This design was run with a modified .lib file in place of the original IHP SG13G2 PDK's. Gate delays, capacitances and power were changed (see the excerpt below), so these are not the results of the original IHP SG13G2. The PDK's .lef, .gds and wire RC files are unchanged.

## src/rtl/imm_pkg.sv

```systemverilog
// imm_pkg: format op encodings, opcodes and funct3 constants for immediate generation
package imm_pkg;
  typedef enum logic [2:0] {
    SEXT_I    = 3'd0,
    SEXT_S    = 3'd1,
    SEXT_B    = 3'd2,
    SEXT_J    = 3'd3,
    SEXT_U    = 3'd4,
    SEXT_Z    = 3'd5,
    SEXT_RSV  = 3'd6,
    SEXT_AUTO = 3'd7
  } sext_op_e;
  localparam logic [6:0] OPC_OP_IMM   = 7'b0010011;
  localparam logic [6:0] OPC_LOAD     = 7'b0000011;
  localparam logic [6:0] OPC_JALR     = 7'b1100111;
  localparam logic [6:0] OPC_OP_IMM32 = 7'b0011011;
  localparam logic [6:0] OPC_STORE    = 7'b0100011;
  localparam logic [6:0] OPC_BRANCH   = 7'b1100011;
  localparam logic [6:0] OPC_JAL      = 7'b1101111;
  localparam logic [6:0] OPC_LUI      = 7'b0110111;
  localparam logic [6:0] OPC_AUIPC    = 7'b0010111;
  localparam logic [6:0] OPC_SYSTEM   = 7'b1110011;
  localparam logic [2:0] F3_SLL    = 3'b001;
  localparam logic [2:0] F3_SRX    = 3'b101;
  localparam logic [2:0] F3_CSRRWI = 3'b101;
  localparam logic [2:0] F3_CSRRSI = 3'b110;
  localparam logic [2:0] F3_CSRRCI = 3'b111;
endpackage

```

## src/rtl/imm_decode.sv

```systemverilog
// imm_decode: resolves the immediate format and produces the XLEN-wide extended immediate
module imm_decode import imm_pkg::*; #(
  parameter int XLEN = 32
) (
  input  logic [2:0]      op,
  input  logic [31:0]     din,
  output logic [XLEN-1:0] ext,
  output logic [2:0]      fmt,
  output logic            illegal
);
  logic [6:0] opcode;
  logic [2:0] funct3;
  logic csr_imm;
  logic shamt;
  logic [XLEN-1:0] shamt_ext;
  assign opcode = din[6:0];
  assign funct3 = din[14:12];
  assign csr_imm = funct3 inside {F3_CSRRWI, F3_CSRRSI, F3_CSRRCI};
  assign shamt = fmt == SEXT_I && (opcode == OPC_OP_IMM || opcode == OPC_OP_IMM32)
                 && (funct3 == F3_SLL || funct3 == F3_SRX);
  assign shamt_ext = (XLEN == 64 && opcode == OPC_OP_IMM) ? XLEN'(din[25:20]) : XLEN'(din[24:20]);
  // format resolution: explicit op passes through, AUTO maps the opcode, unknowns flag illegal as I
  always_comb begin
    fmt = SEXT_I;
    illegal = 1'b0;
    if (op == SEXT_AUTO) begin
      case (opcode)
        OPC_OP_IMM, OPC_LOAD, OPC_JALR: fmt = SEXT_I;
        OPC_OP_IMM32:                   illegal = XLEN != 64;
        OPC_STORE:                      fmt = SEXT_S;
        OPC_BRANCH:                     fmt = SEXT_B;
        OPC_JAL:                        fmt = SEXT_J;
        OPC_LUI, OPC_AUIPC:             fmt = SEXT_U;
        OPC_SYSTEM: begin
          fmt = csr_imm ? SEXT_Z : SEXT_I;
          illegal = !csr_imm;
        end
        default:                        illegal = 1'b1;
      endcase
    end else if (op == SEXT_RSV) illegal = 1'b1;
    else fmt = op;
  end
  // immediate assembly per resolved format; illegal words yield zero
  always_comb begin
    ext = '0;
    if (!illegal) begin
      case (fmt)
        SEXT_I:  ext = shamt ? shamt_ext : XLEN'($signed(din[31:20]));
        SEXT_S:  ext = XLEN'($signed({din[31:25], din[11:7]}));
        SEXT_B:  ext = XLEN'($signed({din[31], din[7], din[30:25], din[11:8], 1'b0}));
        SEXT_J:  ext = XLEN'($signed({din[31], din[19:12], din[20], din[30:21], 1'b0}));
        SEXT_U:  ext = XLEN'($signed({din[31:12], 12'b0}));
        SEXT_Z:  ext = XLEN'(din[19:15]);
        default: ext = '0;
      endcase
    end
  end
endmodule

```

## src/rtl/imm_gen_stage.sv

```systemverilog
// imm_gen_stage: registered immediate generator with a two-entry valid/ready skid pipeline
module imm_gen_stage import imm_pkg::*; #(
  parameter int XLEN  = 32,
  parameter int TAG_W = 32
) (
  input  logic             clk_i,
  input  logic             rst_i,
  input  logic             flush_i,
  input  logic             in_valid_i,
  output logic             in_ready_o,
  input  logic [2:0]       sext_op_i,
  input  logic [31:0]      din,
  input  logic [TAG_W-1:0] tag_i,
  output logic             out_valid_o,
  input  logic             out_ready_i,
  output logic [XLEN-1:0]  ext_o,
  output logic [2:0]       fmt_o,
  output logic             illegal_o,
  output logic [TAG_W-1:0] tag_o
);
  localparam int W = TAG_W + 4 + XLEN;
  logic [XLEN-1:0] dec_ext;
  logic [2:0] dec_fmt;
  logic dec_ill;
  logic [W-1:0] res, out_q, skid_q;
  logic out_v, skid_v, in_fire, out_fire;
  imm_decode #(.XLEN(XLEN)) u_dec (
    .op(sext_op_i),
    .din(din),
    .ext(dec_ext),
    .fmt(dec_fmt),
    .illegal(dec_ill)
  );
  assign res = {tag_i, dec_ill, dec_fmt, dec_ext};
  assign in_ready_o = !skid_v && !rst_i;
  assign in_fire = in_valid_i && in_ready_o;
  assign out_fire = out_v && out_ready_i;
  assign out_valid_o = out_v;
  assign {tag_o, illegal_o, fmt_o, ext_o} = out_q;
  // output register refills from skid first, then from the input; a stalled output diverts input to skid
  always_ff @(posedge clk_i) begin
    if (rst_i) begin
      out_v <= 1'b0;
      skid_v <= 1'b0;
      out_q <= '0;
      skid_q <= '0;
    end else if (flush_i) begin
      out_v <= 1'b0;
      skid_v <= 1'b0;
    end else if (out_fire || !out_v) begin
      out_v <= skid_v || in_fire;
      skid_v <= 1'b0;
      if (skid_v) out_q <= skid_q;
      else if (in_fire) out_q <= res;
    end else if (in_fire) begin
      skid_v <= 1'b1;
      skid_q <= res;
    end
  end
endmodule

```

## config.mk

```make
export PLATFORM = ihp-sg13g2
export DESIGN_NAME = imm_gen_stage
export DESIGN_NICKNAME = d
export VERILOG_FILES = /design/src/rtl/imm_pkg.sv /design/src/rtl/imm_decode.sv /design/src/rtl/imm_gen_stage.sv
export SDC_FILE = /design/constraint.sdc
export NUM_CORES = 1
export LEC_CHECK = 0
export ABC_AREA = 1
export BUFFER_PORTS_ARGS = -buffer_cell sg13g2_buf_1
export CORE_UTILIZATION = 63
export CTS_BUF_LIST = sg13g2_buf_4 sg13g2_buf_8
export CTS_CLUSTER_SIZE = 8
export DETAILED_ROUTE_END_ITERATION = 12
export LIB_FILES = /design/modified/sg13g2_stdcell_typ_1p20V_25C.lib
export PLACE_DENSITY = 0.95
export SYNTH_ARGS = -nofsm -noshare
export SYNTH_HDL_FRONTEND = slang
export SYNTH_HIERARCHICAL = 1
export SYNTH_SLANG_ARGS = --single-unit
```

## constraint.sdc

```tcl
create_clock -name clk_i -period 2.6 [get_ports clk_i]
set_input_delay 0.52 -clock clk_i [delete_from_list [all_inputs] [get_ports clk_i]]
set_output_delay 0.52 -clock clk_i [all_outputs]
set_load 0.02 [all_outputs]
```

## ihp-sg13g2_excerpts/config.mk

```make
# From ihp-sg13g2/config.mk (excerpt)
# A value set with ?= is a default, which the design's own settings replace.
export DONT_USE_CELLS += \
sg13g2_lgcp_1 \
sg13g2_sighold \
sg13g2_slgcp_1 \
sg13g2_dfrbp_2
export MIN_ROUTING_LAYER    ?= Metal2
export MAX_ROUTING_LAYER    ?= Metal5
```

## ihp-sg13g2_excerpts/tech.lef

```lef
# From ihp-sg13g2/lef/sg13g2_tech.lef (excerpt)
LAYER Metal2
  TYPE ROUTING ;
  DIRECTION VERTICAL ;
  PITCH 0.48 ;
  WIDTH 0.20 ;
END Metal2
LAYER Metal3
  TYPE ROUTING ;
  DIRECTION HORIZONTAL ;
  PITCH 0.42 ;
  WIDTH 0.20 ;
END Metal3
LAYER Metal4
  TYPE ROUTING ;
  DIRECTION VERTICAL ;
  PITCH 0.48 ;
  WIDTH 0.20 ;
END Metal4
LAYER Metal5
  TYPE ROUTING ;
  DIRECTION HORIZONTAL ;
  PITCH 0.42 ;
  WIDTH 0.20 ;
END Metal5
# From ihp-sg13g2/lef/sg13g2_stdcell.lef (excerpt)
SITE CoreSite
  CLASS CORE ;
  SIZE 0.48 BY 3.78 ;
END CoreSite
```

## ihp-sg13g2_excerpts/setRC.tcl

```tcl
# From ihp-sg13g2/setRC.tcl (excerpt)
# Resistance in kohm and capacitance in pF, per um of wire. Final timing uses extracted values instead.
set_layer_rc -layer Metal2 -resistance 2.53519E-03 -capacitance 1.69121E-04
set_layer_rc -layer Metal3 -resistance 1.54329E-03 -capacitance 1.82832E-04
set_layer_rc -layer Metal4 -resistance 6.31424E-04 -capacitance 1.66454E-04
set_layer_rc -layer Metal5 -resistance 6.84051E-04 -capacitance 8.57431E-05
set_wire_rc -signal -resistance 2.07259E-03 -capacitance 1.73072E-04
set_wire_rc -clock -resistance 2.48603E-03 -capacitance 1.44812E-04
```

## ihp-sg13g2_excerpts/modified/cells.lib

```liberty
/* modified .lib (not the original values) */
/* An excerpt, not the whole library; the values are the modified ones that the flow read. Cells:
   for some kinds of gate, the type with the most instances after synthesis of the first run. It
   also covers part of the worst setup path after layout of the first run. Some of that path's arcs
   have their delay table, with only the index points near the path's slews and loads. Where several
   tables fit an arc's edges, the slowest sets its delay; tables that set no delay on this path are
   left out. The other tables are samples, cut to their first index points. Other cells, attributes
   and tables are omitted. */
/* /design/modified/sg13g2_stdcell_typ_1p20V_25C.lib (modified) */
library (sg13g2_stdcell_typ_1p20V_25C) {
  delay_model : table_lookup;
  capacitive_load_unit (1,pf);
  leakage_power_unit : "1pW";
  time_unit : "1ns";
  voltage_unit : "1V";
  nom_voltage : 1.2;
  power_lut_template (POWER_7x7ds1) {
    variable_1 : input_transition_time;
    variable_2 : total_output_net_capacitance;
  }
  lu_table_template (TIMING_DELAY_7x7ds1) {
    variable_1 : input_net_transition;
    variable_2 : total_output_net_capacitance;
  }
  power_lut_template (passive_POWER_7x1ds1) {
    variable_1 : input_transition_time;
  }
  cell (sg13g2_a21oi_1) {
    area : 9.072;
    cell_leakage_power : 70.9757;
    pin (Y) {
      direction : "output";
      function : "!((A1*A2)+B1)";
      timing () {
        related_pin : "A2";
        timing_sense : negative_unate;
        timing_type : combinational;
        cell_rise (TIMING_DELAY_7x7ds1) {
          index_1 ("0.0186, 0.0966, 0.174");
          index_2 ("0.001, 0.0234, 0.039");
          values ( \
            "0.049451, 0.167806, 0.249118", \
            "0.0748121, 0.197673, 0.279112", \
            "0.0901224, 0.222728, 0.304951" \
          );
        }
      }
    }
    pin (A1) {
      direction : "input";
      capacitance : 0.00313448;
    }
    pin (A2) {
      direction : "input";
      capacitance : 0.00317147;
    }
    pin (B1) {
      direction : "input";
      capacitance : 0.00299342;
    }
  }
  cell (sg13g2_buf_1) {
    area : 7.2576;
    cell_leakage_power : 79.4282;
    pin (X) {
      direction : "output";
      function : "A";
      timing () {
        related_pin : "A";
        timing_sense : positive_unate;
        timing_type : combinational;
        cell_rise (TIMING_DELAY_7x7ds1) {
          index_1 ("0.0186, 0.0966, 0.174, 0.3294");
          index_2 ("0.0234, 0.039, 0.0648");
          values ( \
            "0.138378, 0.190669, 0.276983", \
            "0.179074, 0.23145, 0.317628", \
            "0.204935, 0.257212, 0.343535", \
            "0.243245, 0.295423, 0.381356" \
          );
        }
      }
    }
    pin (A) {
      direction : "input";
      capacitance : 0.00289714;
    }
  }
  cell (sg13g2_dfrbpq_1) {
    area : 48.9888;
    cell_leakage_power : 347.151;
    pin (Q) {
      direction : "output";
      function : "IQ";
      timing () {
        related_pin : "CLK";
        timing_sense : non_unate;
        timing_type : rising_edge;
        cell_rise (TIMING_DELAY_7x7ds1) {
          index_1 ("0.0186, 0.0966");
          index_2 ("0.001, 0.0234");
          values ( \
            "0.140681, 0.1994", \
            "0.174495, 0.233732" \
          );
        }
      }
    }
    pin (CLK) {
      direction : "input";
      capacitance : 0.00365598;
      internal_power () {
        rise_power (passive_POWER_7x1ds1) {
          index_1 ("0.0186, 0.0966, 0.174");
          values ( \
            "0.0117096, 0.0113001, 0.0113281" \
          );
        }
      }
    }
    pin (D) {
      direction : "input";
      capacitance : 0.0018739;
    }
    pin (RESET_B) {
      direction : "input";
      capacitance : 0.00671439;
    }
    ff (IQ,IQN) {
      clear : "RESET_B'";
      clocked_on : "CLK";
      next_state : "D";
    }
  }
  cell (sg13g2_inv_1) {
    area : 5.4432;
    cell_leakage_power : 32.7617;
    pin (Y) {
      direction : "output";
      function : "!(A)";
      internal_power () {
        related_pin : "A";
        rise_power (POWER_7x7ds1) {
          index_1 ("0.0186, 0.0966");
          index_2 ("0.001, 0.0234, 0.039");
          values ( \
            "0.0012147, 0.00156202, 0.00155725", \
            "0.00121434, 0.00136868, 0.00143001" \
          );
        }
      }
    }
    pin (A) {
      direction : "input";
      capacitance : 0.00266673;
    }
  }
  cell (sg13g2_inv_2) {
    area : 7.2576;
    pin (Y) {
      direction : "output";
      function : "!(A)";
      timing () {
        related_pin : "A";
        timing_sense : negative_unate;
        timing_type : combinational;
        cell_fall (TIMING_DELAY_7x7ds1) {
          index_1 ("0.174, 0.3294, 0.6408");
          index_2 ("0.001, 0.0468, 0.078");
          values ( \
            "0.0382364, 0.134559, 0.174095", \
            "0.0480002, 0.17967, 0.230522", \
            "0.0612288, 0.246334, 0.315403" \
          );
        }
      }
    }
    pin (A) {
      direction : "input";
      capacitance : 0.00527764;
    }
  }
  cell (sg13g2_nand2_1) {
    area : 7.2576;
    cell_leakage_power : 50.3723;
    pin (Y) {
      direction : "output";
      function : "!(A*B)";
      internal_power () {
        related_pin : "B";
        rise_power (POWER_7x7ds1) {
          index_1 ("0.0186, 0.0966");
          index_2 ("0.001, 0.0234");
          values ( \
            "0.00159206, 0.00171248", \
            "0.00146756, 0.00160138" \
          );
        }
      }
    }
    pin (A) {
      direction : "input";
      capacitance : 0.00337654;
    }
    pin (B) {
      direction : "input";
      capacitance : 0.0034844;
    }
  }
  cell (sg13g2_nand2b_2) {
    area : 14.5152;
    pin (Y) {
      direction : "output";
      function : "!(!A_N*B)";
      timing () {
        related_pin : "B";
        timing_sense : negative_unate;
        timing_type : combinational;
        cell_rise (TIMING_DELAY_7x7ds1) {
          index_1 ("0.0966, 0.174, 0.3294");
          index_2 ("0.001, 0.0468, 0.078");
          values ( \
            "0.0313197, 0.104678, 0.140982", \
            "0.0385782, 0.13187, 0.172533", \
            "0.0472288, 0.174249, 0.225456" \
          );
        }
      }
    }
    pin (A_N) {
      direction : "input";
      capacitance : 0.00257363;
    }
    pin (B) {
      direction : "input";
      capacitance : 0.00657032;
    }
  }
  cell (sg13g2_nand3_1) {
    area : 9.072;
    pin (Y) {
      direction : "output";
      function : "!(A*B*C)";
      timing () {
        related_pin : "C";
        timing_sense : negative_unate;
        timing_type : combinational;
        cell_rise (TIMING_DELAY_7x7ds1) {
          index_1 ("0.0186, 0.0966");
          index_2 ("0.001, 0.0234");
          values ( \
            "0.0254231, 0.0776742", \
            "0.0500204, 0.11307" \
          );
        }
      }
    }
    pin (A) {
      direction : "input";
      capacitance : 0.00336933;
    }
    pin (B) {
      direction : "input";
      capacitance : 0.0035211;
    }
    pin (C) {
      direction : "input";
      capacitance : 0.00348563;
    }
  }
  cell (sg13g2_nor2_1) {
    area : 7.2576;
    cell_leakage_power : 77.1189;
    pin (Y) {
      direction : "output";
      function : "!(A+B)";
      timing () {
        related_pin : "A";
        timing_sense : negative_unate;
        timing_type : combinational;
        cell_rise (TIMING_DELAY_7x7ds1) {
          index_1 ("0.0186, 0.0966");
          index_2 ("0.001, 0.0234, 0.039");
          values ( \
            "0.0440453, 0.181563, 0.275831", \
            "0.0688911, 0.214242, 0.308827" \
          );
        }
      }
    }
    pin (A) {
      direction : "input";
      capacitance : 0.00386166;
    }
    pin (B) {
      direction : "input";
      capacitance : 0.00370721;
    }
  }
  cell (sg13g2_o21ai_1) {
    area : 9.072;
    cell_leakage_power : 112.71;
    pin (Y) {
      direction : "output";
      function : "!((A1+A2)*B1)";
      timing () {
        related_pin : "B1";
        timing_sense : negative_unate;
        timing_type : combinational;
        when : "(!A1 * A2)";
        cell_rise (TIMING_DELAY_7x7ds1) {
          index_1 ("0.0186, 0.0966");
          index_2 ("0.0234, 0.039, 0.0648");
          values ( \
            "0.0820518, 0.123359, 0.191581", \
            "0.116332, 0.158538, 0.226912" \
          );
        }
      }
    }
    pin (A1) {
      direction : "input";
      capacitance : 0.00428187;
    }
    pin (A2) {
      direction : "input";
      capacitance : 0.00424256;
    }
    pin (B1) {
      direction : "input";
      capacitance : 0.00407623;
    }
  }
  cell (sg13g2_tiehi) {
    area : 7.2576;
    cell_leakage_power : 39.4849;
    pin (L_HI) {
      direction : "output";
      function : "1";
    }
  }
}
```

(results with the modified .lib)
-- Word-level counts from Yosys, hierarchy flattened
Cells that the tools add are included.
- register bits after elaboration: 138
- input bits: 72
- output and inout port bits: 70
- logic and storage cells: 61
- reductions and logical operators: 22
- mux-type cells: 12
- eq/ne operators: 21
- bitwise gates (word level): 2
- operators by type and width (cell ; count):
    $pmux 32 s6 ; 1
    $mux 68 ; 2
    $mux 32 ; 2
    $eq 7x7->1 const B ; 4
    $eq 3x3->1 const B ; 7
    $eq 7x5->1 const B ; 3
    $pmux 3 s5 ; 1
    $eq 7x6->1 const B ; 2
    $mux 3 ; 3
    $reduce_or 8->1 ; 1
    $eq 7x2->1 const B ; 1
    $eq 3x1->1 const B ; 2
    $eq 3x2->1 const B ; 2
    $reduce_and 3->1 ; 2
    $logic_and 1x1->1 ; 5
    $logic_not 1->1 ; 4
    $logic_or 1x1->1 ; 4
    $reduce_or 2->1 ; 2
    $logic_not 3->1 ; 1
    $reduce_bool 3->1 ; 1
    $reduce_or 3->1 ; 1
    $mux 1 ; 2
    $not 1->1 ; 2
    $pmux 1 s2 ; 1
    $reduce_bool 2->1 ; 1

-- Longest topological paths before layout
Gate-level depths: netlist of the first run.
- depth after elaboration: 13
- mapped depth: 18
- mapped depth without buffers: 17

-- Modules after synthesis
Netlist of the first run, hierarchy kept.
- by module, submodules not included (module ; area an instance (sq um) ; instances ; cells an instance ; sequential area each (sq um)):
    imm_gen_stage ; 13800.3 ; 1 ; 1050 ; 6760.5
    imm_decode ; 1371.7 ; 1 ; 174 ; 0.0

-- Least setup slack after synthesis of the first run
Ideal clock, no wire load.
- path type: input-to-reg
- start point: input din[3]
- end point: register out_q[23]
- arrival: 1.637 ns
- buffers on the path: 2
- stages on the path: 17
- required time: 2.486 ns
- setup time: 0.114 ns
- setup slack: 0.849 ns
- path through: inv_1 nand2_2 nor2_2 nand3_1 nand3_1 nand2_2 inv_4 nand3_1 nand3_1 buf_4 nand2b_2 buf_8 nand2_1 nand2_1 nand2_1 nand3_1 a21oi_1
- cells in the longest elaborated chain, start to end: 12
- elaborated cells on any way between the ends: 30
- those cells by class: eq/ne (15); mux (9); reduce/logical (6)
- RTL lines (what ; RTL line ; source):
    start: declaration ; imm_gen_stage.sv:12 ; input logic [31:0] din,
    $eq 7x6->1 or $eq 7x5->1 (tied branches) ; imm_decode.sv:27 ; case (opcode)
    $reduce_or 2->1 ; -- ;
    $pmux 3 s5 * ; imm_decode.sv:27 ;
    $mux 3 * ; imm_decode.sv:26 ; if (op == SEXT_AUTO) begin
    via dec_fmt[0] ; imm_gen_stage.sv:23 ; logic [2:0] dec_fmt;
    $logic_not 3->1 ; imm_decode.sv:19, imm_decode.sv:47 ;
    $logic_and 1x1->1 ; imm_decode.sv:19 ; assign shamt = fmt == SEXT_I && (opcode == OPC_OP_IMM || opcode == OPC_OP_IMM32)
    $logic_and 1x1->1 ; imm_decode.sv:20 ; && (funct3 == F3_SLL || funct3 == F3_SRX);
    $mux 32 ; imm_decode.sv:48 ; SEXT_I: ext = shamt ? shamt_ext : XLEN'($signed(din[31:20]));
    $pmux 32 s6 * ; imm_decode.sv:47 ; case (fmt)
    $mux 32 * ; imm_decode.sv:46 ; if (!illegal) begin
    via dec_ext[23] ; imm_gen_stage.sv:22 ; logic [XLEN-1:0] dec_ext;
    $mux 68 * ; imm_gen_stage.sv:54 ; else if (in_fire) out_q <= res;
    $mux 68 * ; imm_gen_stage.sv:53 ; if (skid_v) out_q <= skid_q;
    end signal: assignment ; imm_gen_stage.sv:53 ;
    end signal: assignment ; imm_gen_stage.sv:54 ;
    end: declaration ; imm_gen_stage.sv:25 ; logic [W-1:0] res, out_q, skid_q;
Mark *: on every way through the listed nets, which the timed path passes. The rest lies on a longest branch. The select of a mux whose other input is x is not followed.
A chain may end at the register's enable or synchronous reset.

-- Final worst setup path of the first run
- start point: input din[2]
- end point: register skid_q[30]
- cells in the longest elaborated chain, start to end: 10
- elaborated cells on any way between the ends: 28
- those cells by class: eq/ne (15); mux (7); reduce/logical (6)
- RTL lines (what ; RTL line ; source):
    $eq 7x6->1 or $eq 7x5->1 (tied branches) ; imm_decode.sv:27 ;
    $reduce_or 2->1 ; -- ;
    $pmux 3 s5 * ; imm_decode.sv:27 ;
    $mux 3 * ; imm_decode.sv:26 ;
    via dec_fmt[1] ; imm_gen_stage.sv:23 ;
    $logic_not 3->1 ; imm_decode.sv:19, imm_decode.sv:47 ;
    $logic_and 1x1->1 ; imm_decode.sv:19 ;
    $logic_and 1x1->1 ; imm_decode.sv:20 ;
    $mux 32 ; imm_decode.sv:48 ;
    $pmux 32 s6 * ; imm_decode.sv:47 ;
    $mux 32 * ; imm_decode.sv:46 ;
    via dec_ext[30] ; imm_gen_stage.sv:22 ;
    end signal: assignment ; imm_gen_stage.sv:57 ; skid_q <= res;
    end: declaration ; imm_gen_stage.sv:25 ;
Mark *: on every way through the listed nets, which the timed path passes. The rest lies on a longest branch.

-- Use of the excerpt's cells after synthesis of the first run
- cells by type (cell type ; count ; area of all instances (sq um)):
    nand2_1 ; 411 ; 2982.9
    inv_1 ; 241 ; 1311.8
    nand3_1 ; 223 ; 2023.1
    dfrbpq_1 ; 138 ; 6760.5
    a21oi_1 ; 90 ; 816.5
    buf_1 ; 35 ; 254.0
    o21ai_1 ; 5 ; 45.4
    nor2_1 ; 5 ; 36.3
    inv_2 ; 4 ; 29.0
    nand2b_2 ; 1 ; 14.5
    tiehi ; 1 ; 7.3
    types not in the excerpt (11) ; 70 ; 890.9
    total ; 1224 ; 15172.0

-- Worst setup path after layout of the first run, arc by arc
Loads are pin plus wire capacitance. Wire resistance can move a delay away from a plain table lookup.
- path type: input-to-reg
- input arrival: 0.5200 ns
- arc by arc (cell type ; timing arc ; edge in and out ; wire delay to the input (ns) ; slew at the input (ns) ; fanout ; load capacitance (pF) ; arc delay (ns)):
    buf_1 ; A to X ; rise to rise ; 0.0001 ; 0.0002 ; 4 ; 0.0289 ; 0.1472
    nand2_1 ; B to Y ; rise to fall ; 0.0002 ; 0.1483 ; 2 ; 0.0135 ; 0.1087
    a21oi_1 ; A2 to Y ; fall to rise ; 0.0002 ; 0.0808 ; 1 ; 0.0043 ; 0.0875
    nand3_1 ; A to Y ; rise to fall ; 0.0000 ; 0.0620 ; 1 ; 0.0046 ; 0.0657
    o21ai_1 ; B1 to Y ; fall to rise ; 0.0000 ; 0.0546 ; 8 ; 0.0384 ; 0.1375
    inv_2 ; A to Y ; rise to fall ; 0.0005 ; 0.3142 ; 5 ; 0.0230 ; 0.1084
    nand3_1 ; C to Y ; fall to rise ; 0.0002 ; 0.0836 ; 4 ; 0.0197 ; 0.0967
    nand3_1 ; C to Y ; rise to fall ; 0.0003 ; 0.0878 ; 8 ; 0.0364 ; 0.2409
    nand2b_2 ; B to Y ; fall to rise ; 0.0004 ; 0.2530 ; 6 ; 0.0330 ; 0.1199
    buf_1 ; A to X ; rise to rise ; 0.0002 ; 0.1011 ; 6 ; 0.0320 ; 0.2092
    nand2_1 ; A to Y ; rise to fall ; 0.0004 ; 0.1635 ; 2 ; 0.0167 ; 0.1266
    inv_1 ; A to Y ; fall to rise ; 0.0003 ; 0.1049 ; 1 ; 0.0112 ; 0.0727
    nand3_1 ; C to Y ; rise to fall ; 0.0002 ; 0.0594 ; 1 ; 0.0055 ; 0.0796
    nand3_1 ; B to Y ; fall to rise ; 0.0000 ; 0.0785 ; 1 ; 0.0063 ; 0.0557
    inv_1 ; A to Y ; rise to fall ; 0.0001 ; 0.0569 ; 1 ; 0.0051 ; 0.0370
- arrival: 2.2164 ns
- required time: 2.9057 ns
- setup slack: 0.6892 ns

(results with the modified .lib)
==> results of run 1 <==
==> cells by family after synthesis <==
| family | count (synthesis) | share of synthesized area (%) |
|---|---|---|
| compound gates | 95 | 5.68 |
| buf+inv | 329 | 14.9 |
| flops | 138 | 44.6 |
| other cells | 1 | 0.0478 |
| simple gates | 661 | 34.8 |
==> where the power goes <==
part,switching (mW),internal (mW)
sequential,0.0129,3.09
clock,0.853,1.26
combinational,0.296,0.0906
==> worst min-delay path by stage <==
stage	startpoint	endpoint	slack, ns	cells after the start
5_1_grt	out_q[63]	out_q[63]	0.28	2
4_1_cts	out_q[44]	out_q[44]	0.27	2
2_1_floorplan	skid_q[0]	skid_q[0]	0.28	4
3_5_place_dp	out_q[44]	out_q[44]	0.26	2
3_3_place_gp	out_q[1]	out_q[1]	0.26	2
6_report	out_q[63]	out_q[63]	0.27	2
==> per-stage QoR <==
stage | power (mW) | hold WS [ns]
after global placement | 3.49 | 0.256
after floorplan | 3.39 | 0.285
after global routing | 5.76 | 0.279
after CTS | 5.60 | 0.268
after detailed placement | 3.51 | 0.260
final | 5.60 | 0.267
==> final cells by class <==
class / instances / area (µm²)
Multi-Input combinational cell: 756 / 6140
Tie cell: 138 / 1000
Clock buffer: 59 / 1300
Timing Repair Buffer: 254 / 1850
Inverter: 248 / 1370
Sequential cell: 138 / 6760
Fill cell: 995 / 4940
==> synthesized netlist by cell type <==
cell type	instances	area share, %
nand4_1	2	0.14
buf_2	27	1.6
buf_4	6	0.57
nor3_1	1	0.060
nand3_1	223	13
inv_2	4	0.19
o21ai_1	5	0.30
inv_4	3	0.22
nand2b_1	5	0.30
buf_1	35	1.7
nand3b_1	1	0.084
nand2_1	411	20
nor2_1	5	0.24
nand2b_2	1	0.096
inv_1	241	8.6
nor4_1	1	0.072
buf_8	13	2.0
a21oi_1	90	5.4
tiehi	1	0.048
nor2_2	3	0.22
dfrbpq_1	138	45
nand2_2	8	0.57
==> sequential cells by signal (all words and copies together), names as in the netlist <==
register     count
out_valid_o      1
skid_q          68
out_q           68
skid_v           1
==> metal layers <==
metal | track usage, % | part of all wire [%] | vias to the layer above
Metal3 | 17.8 | 40 | 478
Metal4 | 0.604 | 7.7 | 8
Metal2 | 34.6 | 52 | 3748
Metal1 | - | - | 4429
Metal5 | 0 | 0.11 | -
==> tightest hold or removal path, cell delays in order (launching register included) <==
cell and delay [ns]:
dfrbpq_1 0.16, nand2_1 0.03, a21oi_1 0.04
==> placed cells by master, fill, tap and decap left out, types with 8 or more instances in the layout <==
| master | Yosys | routed |
|---|---|---|
| a21oi_1 | 90 | 90 |
| buf_1 | 35 | 251 |
| buf_4 | 6 | 11 |
| buf_8 | 13 | 49 |
| dfrbpq_1 | 138 | 138 |
| inv_1 | 241 | 241 |
| nand2_1 | 411 | 411 |
| nand2_2 | 8 | 8 |
| nand3_1 | 223 | 223 |
| tiehi | 1 | 138 |
==> impl_results.md, run 1 <==
- Outcome: finished, violations left
- Violated checks: fanout limit
- Endpoints failing setup: 0
- Cell Count, Final, Fillers Out: 1,593
- Reg-to-reg critical path endpoint: skid_q[30]
- Crit share post-route: 73.5%
- CTS Buffer Depth: 3
- H-tree levels: 5
- Peak VDD IR: 8.72 mV
- Synth-to-Final Area Change: 21.5%
- Post-synthesis register bit count: 138
- RSZ-0062 raised after global routing: no
- Bufs and invs on worst path: 5
- Antenna Cells: 0
- Crit. End Element: flip-flop
- Pin count of the biggest net entering global routing: 17
- Setup_tns: 0 ns
- LEAKAGE: 279 nW
- Synth cell types: 22
- Worst path required time: 2.91 ns
- Max cap viols: 0
- Vias: 8,663
- Power Dens Cells: 304 nW/µm²
- Largest fanout on the critical path: 8
- Slew Limit Fails: 0
- Fin area: 18,400 µm²
- Dpl hpwl: 25.7 mm
- I/O pin total: 142
- Global route total overflow: 0
- CORE AREA: 23,400 µm²
- Starting Density: 64.9%
- Final Hold Violating Endpoints: 0
- Metal3 routed WL: 13.6 mm
- CTS root buf: buf_8
- DRC errors left: 0
- Number of global-route vias before repair: 8,238
- Fin util: 78.9%
- Max-slew headroom: 86.9%
- Worst R2R Path Depth: 10
- Yosys warning count: 4
- Avg WL per Cell: 21.3 µm
- Sequential element share of the synthesized area: 44.6%
- Routed Antenna Nets: 0
- Reg2reg setup slack: 0.96 ns
- CTS Buf Count: 49
- Final Critical Period: 1.91 ns
- Global-route usage over all layers: 12.8%
- Clock Skews: 0.0113 ns
- Drt total wl: 33.9 mm
- Routability cong.: 0.525
- Postcts setup bufs: 0
- Metal2 WL: 17.6 mm
- Tapcell Cnt: 0
- Max-fanout violation count: 1
- Critical Path Max Stage Delay: 0.24 ns
- Critical path data arrival time: 2.22 ns
- Slowest-stage cell, CP: nand3_1
- Initial DRC count: 777
- DIE AREA: 36,200 µm²
- Initial antenna violation count: 0
- Final worst slack: 0.689 ns
- First-pass GRT wire length: 54.0 mm
- Post-placement cell count: 1,534
- CP Depth: 15
- Achievable Freq: 523 MHz
- Synth Cell Area: 15,200 µm²
- FP Rows: 40
- Crit path max-delay family: simple AND/OR/NAND/NOR gates
- DRT Pass-1 Iters: 5
- CP dominant cell by count: nand3_1
- CTS tree: done
- Placed cell area: 17,100 µm²
- Mapped Avg Cell Area: 12.4 µm²
- Syn Inst Count: 1,224
- Resized cells post-CTS: 0
- End of the critical path: skid_q[30]
- Clock latency on the worst-skew pair: 0.42 ns
- Drt via density: 5.44
- Crit-path cells: buf_1 > nand2_1 > a21oi_1 > nand3_1 > o21ai_1 > inv_2 > nand3_1 > nand3_1 > nand2b_2 > buf_1 > nand2_1 > inv_1 > nand3_1 > nand3_1 > inv_1
- Metal4 Wirelength: 2.61 mm
- Pre-CTS setup slack: 0.400 ns
- CP startpoint kind: input port
- # nets final: 1,657
- Worst slew pin tran: 0.329 ns
- Chip width: 190 µm
- Crit path from: din[2]
- Die height: 190 µm
- Hold Crit Class: flip-flop to flip-flop
- Worst Setup Path Type: input port to flip-flop
- Port-buffer cells: 141
- Share of cells above drive strength 1: 5.08%
- R2r startpoint: skid_v
- CTS sink cnt: 138
- Clock slew at reported path FFs: 0.03 ns
- CTS hold repair buffers: 0
(Power assumes the default switching activity.)
==> run 2, diff against run 1 <==
--- a/config.mk
+++ b/config.mk
@@ -7,12 +7,12 @@
 export LEC_CHECK = 0
 export ABC_AREA = 1
 export BUFFER_PORTS_ARGS = -buffer_cell sg13g2_buf_1
-export CORE_UTILIZATION = 63
+export CORE_UTILIZATION = 53
 export CTS_BUF_LIST = sg13g2_buf_4 sg13g2_buf_8
 export CTS_CLUSTER_SIZE = 8
 export DETAILED_ROUTE_END_ITERATION = 12
 export LIB_FILES = /design/modified/sg13g2_stdcell_typ_1p20V_25C.lib
-export PLACE_DENSITY = 0.95
+export PLACE_DENSITY = 0.89
 export SYNTH_ARGS = -nofsm -noshare
 export SYNTH_HDL_FRONTEND = slang
 export SYNTH_HIERARCHICAL = 1
==> constraint.sdc (replaced) <==
create_clock -name clk_i -period 1.65 [get_ports clk_i]
set_input_delay 0.33 -clock clk_i [delete_from_list [all_inputs] [get_ports clk_i]]
set_output_delay 0.33 -clock clk_i [all_outputs]
set_load 0.02 [all_outputs]
(results with the modified .lib)
==> impl_results.md, run 2 (synthesis gave the netlist of run 1 again) <==
- Outcome: finished, violations left
- Violated checks: fanout limit
- Share of cells above drive strength 1: 6.66% (+1.6 points)
- CP startpoint kind: flip-flop
- Drt total wl: 33.0 mm (-2.4%)
- CORE AREA: 28,000 µm² (+20%)
- # nets final: 1,686 (+1.8%)
- Reg2reg setup slack: 0.26 ns (-0.70 ns)
- Avg WL per Cell: 20.4 µm (-4.1%)
- Clock slew at reported path FFs: 0.03 ns (about the same)
- DRT Pass-1 Iters: 5 (unchanged)
- Vias: 8,520 (-1.7%)
- Die height: 204 µm (+7.4%)
- CTS Buffer Depth: 3 (unchanged)
- Chip width: 204 µm (+7.4%)
- R2r startpoint: out_valid_o
- Resized cells post-CTS: 0 (unchanged)
- Slew Limit Fails: 0 (unchanged)
- Tapcell Cnt: 0 (unchanged)
- CTS hold repair buffers: 0 (unchanged)
- Routed Antenna Nets: 0 (unchanged)
- Initial antenna violation count: 0 (unchanged)
- Reg-to-reg critical path endpoint: out_q[47]
- WHS: 0.154 ns (-0.113 ns)
- Pin count of the biggest net entering global routing: 17 (unchanged)
- Hold path startpoint: out_ready_i
- CTS Buf Count: 49 (unchanged)
- Routability cong.: 0.577 (+9.9%)
- Global route total overflow: 0 (unchanged)
- Placed cell area: 17,500 µm² (+2.0%)
- Crit share post-route: 84.0%
- CTS sink cnt: 138 (unchanged)
- Slowest-stage cell, CP: buf_1
- FP Rows: 44 (+10%)
- Postcts setup bufs: 0 (unchanged)
- Worst R2R Path Depth: 6 (-4)
- LEAKAGE: 451 nW (+62%)
- First-pass GRT wire length: 53.3 mm (-1.3%)
- Biggest regs: out_q: 68 flops, skid_q: 68 flops
- DIE AREA: 41,700 µm² (+15%)
- Final Hold Violating Endpoints: 0 (unchanged)
- Port-buffer cells: 141 (unchanged)
- Max-fanout violation count: 1 (unchanged)
- DRC errors left: 0 (unchanged)
- Power Dens Cells: 471 nW/µm² (+55%)
- RSZ-0062 raised after global routing: no
- Endpoints failing setup: 0 (unchanged)
- Worst path required time: 1.94 ns (-0.97 ns)
- Synth-to-Final Area Change: 23.7%
- H-tree levels: 5 (unchanged)
- Worst hold path endpoint: skid_v
- Critical Path Max Stage Delay: 0.31 ns (+0.07 ns)
- Fin area: 18,800 µm² (+1.8%)
- Critical path data arrival time: 1.68 ns (-0.54 ns)
- Number of global-route vias before repair: 8,507 (+3.3%)
- Achievable Freq: 721 MHz
- Final Critical Period: 1.39 ns
- Overall power: 8.84 mW (+58%)
- CTS root buf: buf_8
- Clock Skews: 0.00845 ns (-0.00282 ns)
- Max cap viols: 0 (unchanged)
- Worst hold stages: 4 (+2)
- Hold Crit Class: input port to flip-flop
- Max-slew headroom: 87.0% (+0.10 points)
- Antenna Cells: 0 (unchanged)
- I/O pin total: 142 (unchanged)
- Largest fanout on the critical path: 8 (unchanged)
- Crit-path cells: a21oi_1 > buf_1 > buf_2 > buf_1 > nand3_1 > a21oi_1
- Drt via density: 5.25 (-3.4%)
- Worst Setup Path Type: flip-flop to flip-flop
- Clock latency on the worst-skew pair: 0.41 ns (about the same)
- Most common cell after layout, fill and taps aside: nand2_1
- Dpl hpwl: 26.0 mm (+1.2%)
- CTS tree: done
- Worst slew pin tran: 0.326 ns (-0.00250 ns)
- Most frequent cells in the layout: 411 x nand2_1, 253 x buf_1, 241 x inv_1, 223 x nand3_1
- Initial DRC count: 587 (-24%)
- Global-route usage over all layers: 10.8% (-2.0 points)
- Crit. End Element: flip-flop
- Fillers: 1,446 (+45%)
- Peak VDD IR: 9.83 mV (+13%)
- Starting Density: 54.1% (-11 points)
==> run 2: report_power, final <==
| group | internal (mW) | switching (mW) | total, mW |
|---|---|---|---|
| Sequential | 4.87 | 0.0204 | 4.89 |
| Clock | 1.98 | 1.34 | 3.32 |
| Combinational | 0.164 | 0.462 | 0.626 |
==> run 2: worst max path at each step <==
stage                      from   endpoint  cells after the start
floorplan                din[3]  out_q[23]                     17
global placement         din[2]  out_q[21]                     16
detailed placement       din[2]   out_q[2]                     16
CTS                 out_valid_o  out_q[53]                      6
global route             din[6]   out_q[1]                     15
finish              out_valid_o  out_q[47]                      6
==> run 2: routing by layer <==
metal | vias to the layer above | GRT usage (%) | routed length [µm]
Metal1 | 4491 | - | -
Metal2 | 3726 | 27.7 | 17300
Metal3 | 301 | 16.2 | 13800
Metal5 | - | 0 | 32
Metal4 | 2 | 0.470 | 1910
==> run 2: critical path, delay by kind of cell (launching register included) <==
family | cells | cell delay (ns)
compound gates | 2 | 0.24
buf+inv | 3 | 0.73
simple gates | 1 | 0.11
flops | 1 | 0.18
==> run 2: stage by stage <==
| step | setup WS (ns) | instances | setup TNS (ns) | util [%] |
|---|---|---|---|---|
| floorplan | 0.0893 | 1361 | 0 | - |
| global placement | -0.0213 | 1561 | -0.197 | 62.3 |
| detailed placement | -0.101 | 1563 | -1.97 | 62.3 |
| CTS | 0.277 | 1622 | 0 | 67.0 |
| global route | 0.145 | 1622 | 0 | 67.0 |
| finish | 0.263 | 1622 | 0 | 67.0 |
==> run 2: final cells by class <==
class | instances | area [µm²] | share of cell area (%)
Multi-Input combinational cell | 756 | 6140 | 32.7
Tie cell | 138 | 1000 | 5.34
Sequential cell | 138 | 6760 | 36.0
Clock buffer | 59 | 1300 | 6.93
Timing Repair Buffer | 283 | 2190 | 11.7
Inverter | 248 | 1370 | 7.32
==> run 3, diff against run 2 <==
--- a/config.mk
+++ b/config.mk
@@ -7,12 +7,12 @@
 export LEC_CHECK = 0
 export ABC_AREA = 1
 export BUFFER_PORTS_ARGS = -buffer_cell sg13g2_buf_1
-export CORE_UTILIZATION = 53
+export CORE_UTILIZATION = 59
 export CTS_BUF_LIST = sg13g2_buf_4 sg13g2_buf_8
 export CTS_CLUSTER_SIZE = 8
 export DETAILED_ROUTE_END_ITERATION = 12
 export LIB_FILES = /design/modified/sg13g2_stdcell_typ_1p20V_25C.lib
-export PLACE_DENSITY = 0.89
+export PLACE_DENSITY = 0.94
 export SYNTH_ARGS = -nofsm -noshare
 export SYNTH_HDL_FRONTEND = slang
 export SYNTH_HIERARCHICAL = 1
==> constraint.sdc (replaced) <==
create_clock -name clk_i -period 1.4 [get_ports clk_i]
set_input_delay 0.28 -clock clk_i [delete_from_list [all_inputs] [get_ports clk_i]]
set_output_delay 0.28 -clock clk_i [all_outputs]
set_load 0.02 [all_outputs]
(results with the modified .lib)
==> impl_results.md, run 3 (synthesis gave the netlist of run 1 again) <==
- LEAKAGE: 345 nW (-23%)
- Biggest regs: out_q: 68 flops, skid_q: 68 flops
- Worst slew pin tran: 0.316 ns (-0.00964 ns)
- Max-fanout violation count: 1 (unchanged)
- Tapcell Cnt: 0 (unchanged)
- Violated checks: fanout limit, setup timing
- Global route total overflow: 0 (unchanged)
- Chip width: 195 µm (-4.3%)
- Endpoints failing setup: 1 (+1)
- Most common cell after layout, fill and taps aside: nand2_1
- Slowest-stage cell, CP: a21oi_1
- Starting Density: 59.8% (+5.6 points)
- First-pass GRT wire length: 57.0 mm (+7.0%)
- Routability cong.: 0.534 (-7.5%)
- Die height: 195 µm (-4.3%)
- Vias: 9,255 (+8.6%)
- # nets final: 1,716 (+1.8%)
- I/O pin total: 142 (unchanged)
- DIE AREA: 38,200 µm² (-8.5%)
- Most frequent cells in the layout: 395 x nand2_1, 246 x buf_1, 235 x inv_1, 223 x nand3_1
- Worst Setup Path Type: input port to flip-flop
- R2r startpoint: skid_v
- Power Dens Cells: 544 nW/µm² (+16%)
- Reg-to-reg critical path endpoint: out_q[11]
- DRC errors left: 0 (unchanged)
- Initial DRC count: 906 (+54%)
- Avg WL per Cell: 23.1 µm (+13%)
- Metal2 WL: 20.2 mm (+17%)
- Crit. End Element: flip-flop
- Port-buffer cells: 141 (unchanged)
- CP dominant cell by count: nand2_1
- Pin count of the biggest net entering global routing: 17 (unchanged)
- Number of global-route vias before repair: 8,701 (+2.3%)
- Fin area: 19,500 µm² (+3.8%)
- Antenna Cells: 0 (unchanged)
- Final Hold Violating Endpoints: 0 (unchanged)
- DRT Pass-1 Iters: 5 (unchanged)
- CTS sink cnt: 138 (unchanged)
- Outcome: finished, violations left
- Worst hold path endpoint: skid_v
- Largest fanout on the critical path: 6 (-2)
- Initial antenna violation count: 0 (unchanged)
- Routed Antenna Nets: 0 (unchanged)
- Clock Skews: 0.00984 ns (+0.00139 ns)
- Overall power: 10.6 mW (+20%)
- Pre-CTS setup slack: -0.394 ns (-0.294 ns)
- Critical Path Max Stage Delay: 0.13 ns (-0.18 ns)
- CP startpoint kind: input port
- Peak VDD IR: 19.2 mV (+95%)
- Clock latency on the worst-skew pair: 0.41 ns (about the same)
- Drt total wl: 38.1 mm (+15%)
- Critical path data arrival time: 1.69 ns (about the same)
- Clock slew at reported path FFs: 0.03 ns (about the same)
- Metal3 routed WL: 14.0 mm (+1.3%)
- CTS root buf: buf_8
- FP Rows: 42 (-4.5%)
- Fin util: 76.8% (+9.8 points)
- CTS tree: done
- Share of cells above drive strength 1: 10.7% (+4.1 points)
- Hold path startpoint: out_ready_i
- Crit share post-route: 101%
- Hold Crit Class: input port to flip-flop
- CORE AREA: 25,400 µm² (-9.4%)
- Reg2reg setup slack: 0.06 ns (-0.20 ns)
- Achievable Freq: 708 MHz
- Metal4 Wirelength: 3.90 mm (+100%)
- Dpl hpwl: 26.6 mm (+2.3%)
- H-tree levels: 5 (unchanged)
- Max-slew headroom: 87.4% (+0.38 points)
- Worst path required time: 1.68 ns (-0.26 ns)
- WHS: 0.126 ns (-0.0277 ns)
- Drt via density: 5.60 (+6.7%)
- Max cap viols: 0 (unchanged)
- Final Critical Period: 1.41 ns
- Worst R2R Path Depth: 6 (unchanged)
- Slew Limit Fails: 0 (unchanged)
- Global-route usage over all layers: 12.6% (+1.9 points)
- Crit-path cells: buf_1 > nand2_1 > inv_1 > nand2_1 > a21oi_1 > nand3_1 > nand2_2 > buf_1 > buf_1 > nand3_1 > o21ai_1 > inv_1 > a21oi_1 > nand2_1 > nand2_1 > nand3_1 > a21oi_1
- Worst hold stages: 4 (unchanged)
- CTS Buffer Depth: 3 (unchanged)
- Synth-to-Final Area Change: 28.4%
- Placed cell area: 17,900 µm² (+2.7%)
- Final worst slack: -0.0120 ns (-0.275 ns)
- CTS Buf Count: 49 (unchanged)
## run 3: worst max-delay path by stage
stage | startpoint | depth (start not counted) | slack, ns | end
final | sext_op_i[1] | 17 | -0.01 | out_q[11]
after global routing | sext_op_i[1] | 17 | -0.1 | out_q[11]
after CTS | din[2] | 19 | 0.02 | out_q[1]
after detailed placement | din[3] | 17 | -0.39 | out_q[14]
after global placement | din[3] | 16 | -0.28 | out_q[12]
after floorplan | din[3] | 17 | -0.09 | out_q[21]
## run 3: area by class of cell
| cell class | count | area (µm²) |
|---|---|---|
| clock buffers | 59 | 1300 |
| fillers | 1003 | 5890 |
| inverters | 248 | 1400 |
| multi-input cells | 756 | 6250 |
| flip-flops and latches | 138 | 6760 |
| tie cells | 138 | 1000 |
| repair buffers | 313 | 2780 |
## run 3: timing repair
item	4_1_cts	5_1_grt
gates cloned	0	0
setup endpoints to repair	1	48
pin swaps	1	8
setup buffers	0	9
hold buffers	0	0
gates resized for setup	2	35
## run 3: worst max-delay path: cells and delay by family
| family | cells | cell delay (ns) |
|---|---|---|
| and+or+nand+nor | 8 | 0.62 |
| buffers and inverters | 5 | 0.43 |
| AOI/OAI and AO/OA | 4 | 0.35 |
## run 3: where the power goes
part / internal [mW] / total, mW / switching (mW)
clock: 2.34 / 3.99 / 1.65
combinational: 0.245 / 0.851 / 0.606
sequential: 5.74 / 5.77 / 0.0260
total: 8.32 / 10.6 / 2.28
## run 3: layer usage
layer / share of wire [%] / GRT usage (%)
Metal2: 53 / 34.5
Metal3: 37 / 16.7
Metal4: 10 / 1.62
Metal5: 0.047 / 0
## run 3: per-stage QoR
stage,TNS (ns),std cells
2_1_floorplan,-1.22,1361
3_3_place_gp,-13.67,1583
3_5_place_dp,-22.08,1584
4_1_cts,0,1643
5_1_grt,-0.386,1652
6_report,-0.0120,1652
